`config.mk`:
```
export PLATFORM = ihp-sg13g2
export DESIGN_NAME = counter_sample_fifo_flat
export DESIGN_NICKNAME = d
export VERILOG_FILES = /design/src/rtl/counter_sample_fifo_if.sv /design/src/rtl/counter_sample_fifo.sv /design/src/flat_wrapper.sv
export SDC_FILE = /design/constraint.sdc
export NUM_CORES = 1
export LEC_CHECK = 0
export ABC_AREA = 1
export BUFFER_PORTS_ARGS = -buffer_cell sg13g2_buf_2
export CAP_MARGIN = 10
export CORE_ASPECT_RATIO = 0.9
export CORE_UTILIZATION = 30
export DETAILED_ROUTE_END_ITERATION = 8
export GPL_TIMING_DRIVEN = 1
export SKIP_CTS_REPAIR_TIMING = 1
export SYNTH_ARGS = -nofsm -noshare
export SYNTH_HDL_FRONTEND = slang
export SYNTH_SLANG_ARGS = --single-unit
```
`constraint.sdc`:
```
create_clock -name clk -period 4.4 [get_ports clk]
set_input_delay 0.88 -clock clk [delete_from_list [all_inputs] [get_ports clk]]
set_output_delay 0.88 -clock clk [all_outputs]
set_load 0.03 [all_outputs]
```
`src/rtl/counter_sample_fifo_if.sv`:
```
// counter_sample_fifo_if: 32-bit valid/ready sample stream between the
// counter sampler and the fabric bus bridge.
interface counter_sample_fifo_if;
  logic [31:0] m_data;
  logic        m_valid;
  logic        m_ready;

  modport master (output m_data, output m_valid, input m_ready);
  modport slave  (input m_data, input m_valid, output m_ready);
endinterface

```
`src/rtl/counter_sample_fifo.sv`:
```
// counter_sample_fifo: gates the enable of a 20-bit free-running counter,
// captures every incremented value into a first-word-fall-through FIFO and
// streams the samples out as 32-bit words. A run issues a programmed number
// of samples; the enable is throttled so that the FIFO can never overflow.
// Optional: define COUNTER_SAMPLE_SEQ_TAG_EN to store a 12-bit sequence tag
// with each sample and present it on m_data[31:20] (otherwise those bits are 0).
module counter_sample_fifo #(
  parameter int DEPTH = 16,
  parameter int AW    = 4,
  parameter int NUM_W = 16
) (
  input  logic                 clk,
  input  logic                 rstn,
  input  logic                 start,
  input  logic                 abort,
  input  logic                 flush,
  input  logic [NUM_W-1:0]     num_samples,
  output logic                 cnt_en,
  input  logic [19:0]          cnt_data,
  counter_sample_fifo_if.master strm,
  output logic [AW:0]          level,
  output logic                 full,
  output logic                 empty,
  output logic                 busy,
  output logic                 done
);

  typedef enum logic [1:0] {IDLE, RUN, WAIT} state_t;

  localparam logic [AW:0]   LVL_FULL = (AW+1)'(DEPTH);
  localparam logic [AW+1:0] OCC_MAX  = (AW+2)'(DEPTH);

`ifdef COUNTER_SAMPLE_SEQ_TAG_EN
  localparam int DW = 32;
`else
  localparam int DW = 20;
`endif

  state_t            state_reg, state_next;
  logic [NUM_W-1:0]  issued_reg, issued_next;
  logic [NUM_W-1:0]  target_reg, target_next;
  logic              en_d_reg;
  logic [AW-1:0]     rd_ptr_reg, rd_ptr_next;
  logic [AW-1:0]     wr_ptr_reg, wr_ptr_next;
  logic [AW:0]       level_reg, level_next;
  logic [DW-1:0]     mem [DEPTH];
  logic [DW-1:0]     head_reg;
  logic [DW-1:0]     wdata;
  logic              start_accept;
  logic              flush_eff;
  logic              push;
  logic              pop;
  logic              room;
  logic [AW+1:0]     occ;

  // A capture is in flight while en_d is high; it is written on this edge.
  assign push      = en_d_reg;
  assign pop       = !empty && strm.m_ready;
  assign flush_eff = (state_reg == IDLE) && flush;

  // Occupancy counts the in-flight capture but gives no credit for a pop in
  // the same cycle, so a granted enable always has a free slot waiting.
  assign occ  = {1'b0, level_reg} + {{(AW+1){1'b0}}, en_d_reg};
  assign room = occ < OCC_MAX;

  assign level = level_reg;
  assign empty = (level_reg == '0);
  assign full  = (level_reg == LVL_FULL);
  assign busy  = (state_reg != IDLE);
  assign strm.m_valid = !empty;

`ifdef COUNTER_SAMPLE_SEQ_TAG_EN
  logic [11:0] tag_reg;

  // Sequence tag: restarts with every accepted run, advances per captured sample.
  always_ff @(posedge clk) begin
    if (!rstn)             tag_reg <= '0;
    else if (start_accept) tag_reg <= '0;
    else if (push)         tag_reg <= tag_reg + 12'd1;
  end

  assign wdata       = {tag_reg, cnt_data};
  assign strm.m_data = head_reg;
`else
  assign wdata       = cnt_data;
  assign strm.m_data = {12'd0, head_reg};
`endif

  // Run control: start/abort handling, enable gating and sample accounting.
  always_comb begin
    state_next   = state_reg;
    issued_next  = issued_reg;
    target_next  = target_reg;
    cnt_en       = 1'b0;
    done         = 1'b0;
    start_accept = 1'b0;
    unique case (state_reg)
      IDLE: begin
        // flush wins over a coincident start
        if (!flush && start && (num_samples != '0)) begin
          start_accept = 1'b1;
          target_next  = num_samples;
          issued_next  = '0;
          state_next   = RUN;
        end
      end
      RUN: begin
        cnt_en = !abort && room && (issued_reg < target_reg);
        if (cnt_en) issued_next = issued_reg + 1'b1;
        if (abort || (cnt_en && (issued_next == target_reg))) state_next = WAIT;
      end
      WAIT: begin
        // hold until the last in-flight capture has landed in the FIFO
        if (!en_d_reg) begin
          done       = 1'b1;
          state_next = IDLE;
        end
      end
      default: state_next = IDLE;
    endcase
  end

  // FIFO pointer and occupancy update; flush only rewinds the bookkeeping.
  always_comb begin
    rd_ptr_next = rd_ptr_reg;
    wr_ptr_next = wr_ptr_reg;
    level_next  = level_reg;
    if (flush_eff) begin
      rd_ptr_next = '0;
      wr_ptr_next = '0;
      level_next  = '0;
    end else begin
      if (pop)  rd_ptr_next = rd_ptr_reg + 1'b1;
      if (push) wr_ptr_next = wr_ptr_reg + 1'b1;
      if (push && !pop)      level_next = level_reg + 1'b1;
      else if (!push && pop) level_next = level_reg - 1'b1;
    end
  end

  // Control and pointer state registers.
  always_ff @(posedge clk) begin
    if (!rstn) begin
      state_reg  <= IDLE;
      issued_reg <= '0;
      target_reg <= '0;
      en_d_reg   <= 1'b0;
      rd_ptr_reg <= '0;
      wr_ptr_reg <= '0;
      level_reg  <= '0;
    end else begin
      state_reg  <= state_next;
      issued_reg <= issued_next;
      target_reg <= target_next;
      en_d_reg   <= cnt_en;
      rd_ptr_reg <= rd_ptr_next;
      wr_ptr_reg <= wr_ptr_next;
      level_reg  <= level_next;
    end
  end

  // Sample storage with a registered read of the next head entry; a write
  // into the slot that becomes the head is forwarded so the stream shows it
  // one cycle after the write.
  always_ff @(posedge clk) begin
    if (push) mem[wr_ptr_reg] <= wdata;
    if (push && (wr_ptr_reg == rd_ptr_next)) head_reg <= wdata;
    else                                     head_reg <= mem[rd_ptr_next];
  end

endmodule

```
`src/flat_wrapper.sv`:
```
// flat-port wrapper written by rule: the top's interface ports become plain ports
module counter_sample_fifo_flat 
#(
  parameter int DEPTH = 16,
  parameter int AW    = 4,
  parameter int NUM_W = 16
)
  (clk, rstn, start, abort, flush, num_samples, cnt_en, cnt_data, level, full, empty, busy, done, strm_m_data, strm_m_valid, strm_m_ready);
  counter_sample_fifo_if strm_i ();
  input  logic clk;
  input  logic rstn;
  input  logic start;
  input  logic abort;
  input  logic flush;
  input  logic [NUM_W-1:0] num_samples;
  output logic cnt_en;
  input  logic [19:0] cnt_data;
  output logic [AW:0] level;
  output logic full;
  output logic empty;
  output logic busy;
  output logic done;
  output wire logic [$bits(strm_i.m_data)-1:0] strm_m_data;
  output wire logic [$bits(strm_i.m_valid)-1:0] strm_m_valid;
  input wire logic [$bits(strm_i.m_ready)-1:0] strm_m_ready;
  assign strm_m_data = strm_i.m_data;
  assign strm_m_valid = strm_i.m_valid;
  assign strm_i.m_ready = strm_m_ready;
  counter_sample_fifo #(.DEPTH(DEPTH), .AW(AW), .NUM_W(NUM_W)) u_core (.clk(clk), .rstn(rstn), .start(start), .abort(abort), .flush(flush), .num_samples(num_samples), .cnt_en(cnt_en), .cnt_data(cnt_data), .strm(strm_i), .level(level), .full(full), .empty(empty), .busy(busy), .done(done));
endmodule
```
==> results of run 1 <==
-- worst max path at each step --
stage	slack, ns	from	end
2_1_floorplan	1.79	abort	u_core.state_reg[1]
3_3_place_gp	1.29	abort	u_core.state_reg[1]
3_5_place_dp	1.29	abort	u_core.state_reg[1]
4_1_cts	1.34	flop	strm_m_data[14]
5_1_grt	1.13	flop	strm_m_data[3]
6_report	1.38	flop	strm_m_data[14]
-- routing by layer --
layer   vias to the layer above  track usage [%]  wire length, um
Metal1                     8263                -                -
Metal2                     6895            13.65            32620
Metal3                      187            11.80            33430
Metal4                        2                0              961
Metal5                        -                0               13
-- critical path, delay by kind of cell, from the launching register on --
kind                   cells  cell delay [ns]
AOI/OAI and AO/OA          5             0.43
DFF                        1             0.26
buffers and inverters      7             1.17
-- report_power, final --
| part | internal [mW] | switching [mW] | total, mW |
|---|---|---|---|
| sequential | 4.36 | 0.0566 | 4.42 |
| clock | 1.89 | 1.02 | 2.91 |
| combinational | 0.313 | 0.693 | 1.01 |
| total | 6.56 | 1.77 | 8.34 |
-- logic make-up (layout without fill, tap and decap cells) --
group                  after synthesis  in the layout  share of synthesized area, %
flip-flops                         372            372                         54.39
buffers and inverters              407            531                         8.177
AO/OA/AOI/OAI                      679            679                         18.58
other                                2            384                       0.04332
AND/OR/NAND/NOR                    761            761                         18.08
XOR/XNOR                            17             17                        0.7365
-- cell type report --
| class | count | area share [%] |
|---|---|---|
| Tie cell | 384 | 7.076 |
| Inverter | 191 | 2.718 |
| Clock inverter | 1 | 0.02764 |
| Multi-Input combinational cell | 1457 | 31.81 |
| Clock buffer | 57 | 6.565 |
| Sequential cell | 372 | 46.27 |
| Timing Repair Buffer | 282 | 5.528 |
-- placed cells by master, fill, tap and decap left out, drive strengths merged --
cell and n:
o21ai 431, nand2 425, dfrbpq 372, tiehi 372
buf 339, a21oi 225, inv 192, nand3 143
nor2 113, nand2b 36, nor3 20, a22oi 18
xnor2 16, tielo 12, and2 7, a221oi 5
nor4 5, nand4 5, nand3b 4, nor2b 2
xor2 1, and3 1
==> run summary, run 1 <==
Leak Pwr = 4643 nW
Critical R2R Capture = u_core.state_reg[1]
initial antenna violation count = 0
largest net degree at the start of global routing = 9
synthesized flop and latch total = 372
Hold WS = 0.2851 ns
vias in the first global route = 15,790
crit path max fanout = 8
status = completed
global-route wire length before repair = 103,800 um
initial core utilization = 30.35%
H-tree depth = 3
hold path depth = 2
worst vdd ir = 0.006634 V
fmax = 331.4 MHz
# port buffers = 72
critical path capture point type = output pin
detailed-route via count = 15,350
min-delay src = u_core.mem[2][12]
die width = 387.3 um
post-synth cell types = 33
Fill cells = 7,124
Post-synth top cells = o21ai_1, nand2_1, dfrbpq_1
WP data required = 3.52 ns
Core Rows = 83
worst reg-to-reg path cell count = 17
nets@finish = 2,786
TritonCTS clock tree = built
drt drc = 0
Final Setup Violations = 0
GRT Util Overall = 6.341%
worst-path cell chain = buf_1, buf_1, buf_1, buf_1, buf_1, buf_1, a21oi_1, o21ai_1, o21ai_1, a22oi_1, o21ai_1, buf_2
global route total overflow = 0
pre-CTS setup slack = 1.288 ns
Worst-path clk slew = 0.02 ns
kind of critical path = reg2out
diode count = 0
Post-synth top flop = dfrbpq_1
Final Util = 35.68%
later-pin clock latency in the skew report = 0.28 ns
Critical Path Most Common Cell = buf_1
Rel. slew slack = 80.63%
Multi-input gate area = 0.01253 mm2
placed cell count = 2,686
Core Region = 0.1104 mm2
Critical Path AT = 2.14 ns
Final ANT Viol Nets = 0
hold crit path type = reg2reg
clock buffer depth = 3
r2r startpoint = u_core.issued_reg[10]
TNS Setup = 0 ns
IO Pins = 85
design area = 0.03938 mm2
Final Max Slew Viols = 0
Area contributors post-synth = dfrbpq_1, o21ai_1, nand2_1
# Taps = 0
DR pass1 iterations = 5
Iter 0 DRT Violations = 656
worst hold endpoint = u_core.mem[2][12]
Synth Area per Inst = 14.97 um2
post-synthesis sequential area ratio = 54.39%
slew at the pin with the worst max-slew slack = 0.4856 ns
Final period util = 68.57%
WL/cell = 24.43 um
Max Cap Viol = 0
count leader, synth = o21ai_1
Die ar. = 0.1363 mm2
Yosys top cell by area = dfrbpq_1
Mapped Area = 0.03351 mm2
max reg flops = 320
Synth Instances = 2,238
Total Power = 8.338 mW
DRT Wirelength = 67,030 um
Startpoint Class = flop
Setup WS post-layout = 1.383 ns
synth warn = 1
Root Buffer = buf_16
Worst R2R Setup Slack = 1.62 ns
Layout Skew = 0.006791 ns
fin crit period = 3.017 ns
CTS buffer count = 56
CP max-delay cell = dfrbpq_1
DP Wirelength = 50,760 um
fraction of layout cells with a size suffix above 1 = 5.831%
sequential standard cell area = 0.01822 mm2
total clock sinks = 372
Avg Vias per Cell = 5.593
Final Non-Filler Cells = 2,744
GPL Wtd Cong = 0.5001
die extent in y = 352.1 um
unrepaired setup endpoints after global routing = false
Synth top area share = 54.39%
Area after DPL = 0.03679 mm2
pwr dens = 211.7 mW/mm2
Final Hold Fails = 0
Layout Area Growth over Synthesis = 17.54%
max-fanout violation count = 0
slowest stage delay, CP = 0.26 ns
Power figures use the tool's default switching activity.
==> run 2: changes to the inputs <==
==> constraint.sdc (replaced) <==
create_clock -name clk -period 2.95 [get_ports clk]
set_input_delay 0.59 -clock clk [delete_from_list [all_inputs] [get_ports clk]]
set_output_delay 0.59 -clock clk [all_outputs]
set_load 0.03 [all_outputs]
==> run 2 against run 1 <==
Total power increased by 49%. Cell count increased by 0.87%. Non-clock buffer count rose by 24. Global-route usage is 0.079 points higher. Critical path depth shrank 2. Design area grew 0.50%. Clock-buffer cell count did not move. Clock skew is 0.0017 ns lower. Largest cell class unchanged.
==> run summary, run 2 (synthesis results as in run 1) <==
Layout Area Growth over Synthesis = 18.12%
H-tree depth = 3
commonest non-fill, non-tap cell in the layout = o21ai_1
Core Rows = 83
CTS buffer count = 56
Die ar. = 0.1363 mm2
Worst R2R Setup Slack = 0.42 ns
design area = 0.03958 mm2
Final Util = 35.86%
vias in the first global route = 15,770
largest net degree at the start of global routing = 9
Root Buffer = buf_16
slew at the pin with the worst max-slew slack = 0.6174 ns
Final Setup Violations = 0
# port buffers = 72
TNS Setup = 0 ns
nets@finish = 2,810
commonest non-fill, non-tap cells in the layout = o21ai_1, nand2_1, dfrbpq_1, tiehi, buf_1
# Taps = 0
GRT Util Overall = 6.419%
WL Metal4 = 884 um
Iter 0 DRT Violations = 597
Total Power = 12.43 mW
pre-CTS setup slack = 0.2585 ns
crit path max fanout = 8
diode count = 0
WL Metal3 = 33,590 um
Max Cap Viol = 0
max reg flops = 320
Final Max Slew Viols = 0
Avg Vias per Cell = 5.558
Final period util = 87.82%
worst reg-to-reg path cell count = 21
WP data required = 2.36 ns
detailed-route via count = 15,390
initial core utilization = 30.35%
status = completed
hold crit path type = reg2reg
max-fanout violation count = 0
IO Pins = 85
Core Region = 0.1104 mm2
DR pass1 iterations = 7
die extent in y = 352.1 um
Leak Pwr = 4619 nW
Worst-path clk slew = 0.02 ns
kind of critical path = reg2out
Rel. slew slack = 75.38%
Metal2 WL = 32,870 um
fin crit period = 2.591 ns
WL/cell = 24.35 um
clock buffer depth = 3
DRT Wirelength = 67,400 um
total clock sinks = 372
critical path capture point type = output pin
Setup WS post-layout = 0.3593 ns
drt drc = 0
global route total overflow = 0
fraction of layout cells with a size suffix above 1 = 6.105%
Final Hold Fails = 0
global-route wire length before repair = 104,500 um
unrepaired setup endpoints after global routing = false
DP Wirelength = 50,810 um
hold path depth = 2
die width = 387.3 um
Startpoint Class = flop
TritonCTS clock tree = built
Final ANT Viol Nets = 0
Layout Skew = 0.005126 ns
pwr dens = 314.0 mW/mm2
initial antenna violation count = 0
Area after DPL = 0.03698 mm2
worst vdd ir = 0.01346 V
fmax = 386.0 MHz
GPL Wtd Cong = 0.4930
later-pin clock latency in the skew report = 0.28 ns
Critical Path AT = 2.00 ns
-- run 2: cell type report --
type	count	area [um2]
Inverter	191	1071
Tie cell	384	2787
Sequential cell	372	18220
Clock inverter	1	10.89
Clock buffer	57	2586
Multi-Input combinational cell	1457	12530
Timing Repair Buffer	306	2373
Fill cell	7171	70810
-- run 2: layer usage --
layer	vias up	track usage [%]	part of all wire [%]
Metal5	-	0	0.070
Metal4	5	0.003082	1.3
Metal3	138	11.86	50
Metal2	6930	13.93	49
Metal1	8312	-	-
-- run 2: final timing paths --
kind	end	from
setup / recovery	strm_m_data[18]	flop
hold / removal	u_core.mem[8][18]	u_core.mem[8][18]
setup reg to reg	u_core.state_reg[1]	u_core.issued_reg[11]
hold reg to reg	u_core.mem[8][18]	u_core.mem[8][18]
-- run 2: critical path: stages, from the launching register on --
cell,delay [ns]
dfrbpq_1,0.28
buf_2,0.20
buf_1,0.21
buf_1,0.20
buf_1,0.17
a21oi_1,0.10
o21ai_1,0.06
nand3_1,0.11
nand3_1,0.07
nand2_1,0.15
buf_2,0.16
-- run 2: report_power, final --
| part | switching, mW | internal [mW] |
|---|---|---|
| clock | 1.51 | 2.81 |
| sequential | 0.0855 | 6.51 |
| combinational | 1.04 | 0.470 |
| total | 2.63 | 9.79 |
-- run 2: stage by stage --
step	hold slack, ns	cells
2_1_floorplan	0.2657	2620
3_3_place_gp	0.2746	2710
3_5_place_dp	0.2788	2710
4_1_cts	0.2867	2768
5_1_grt	0.2976	2768
6_report	0.2845	2768
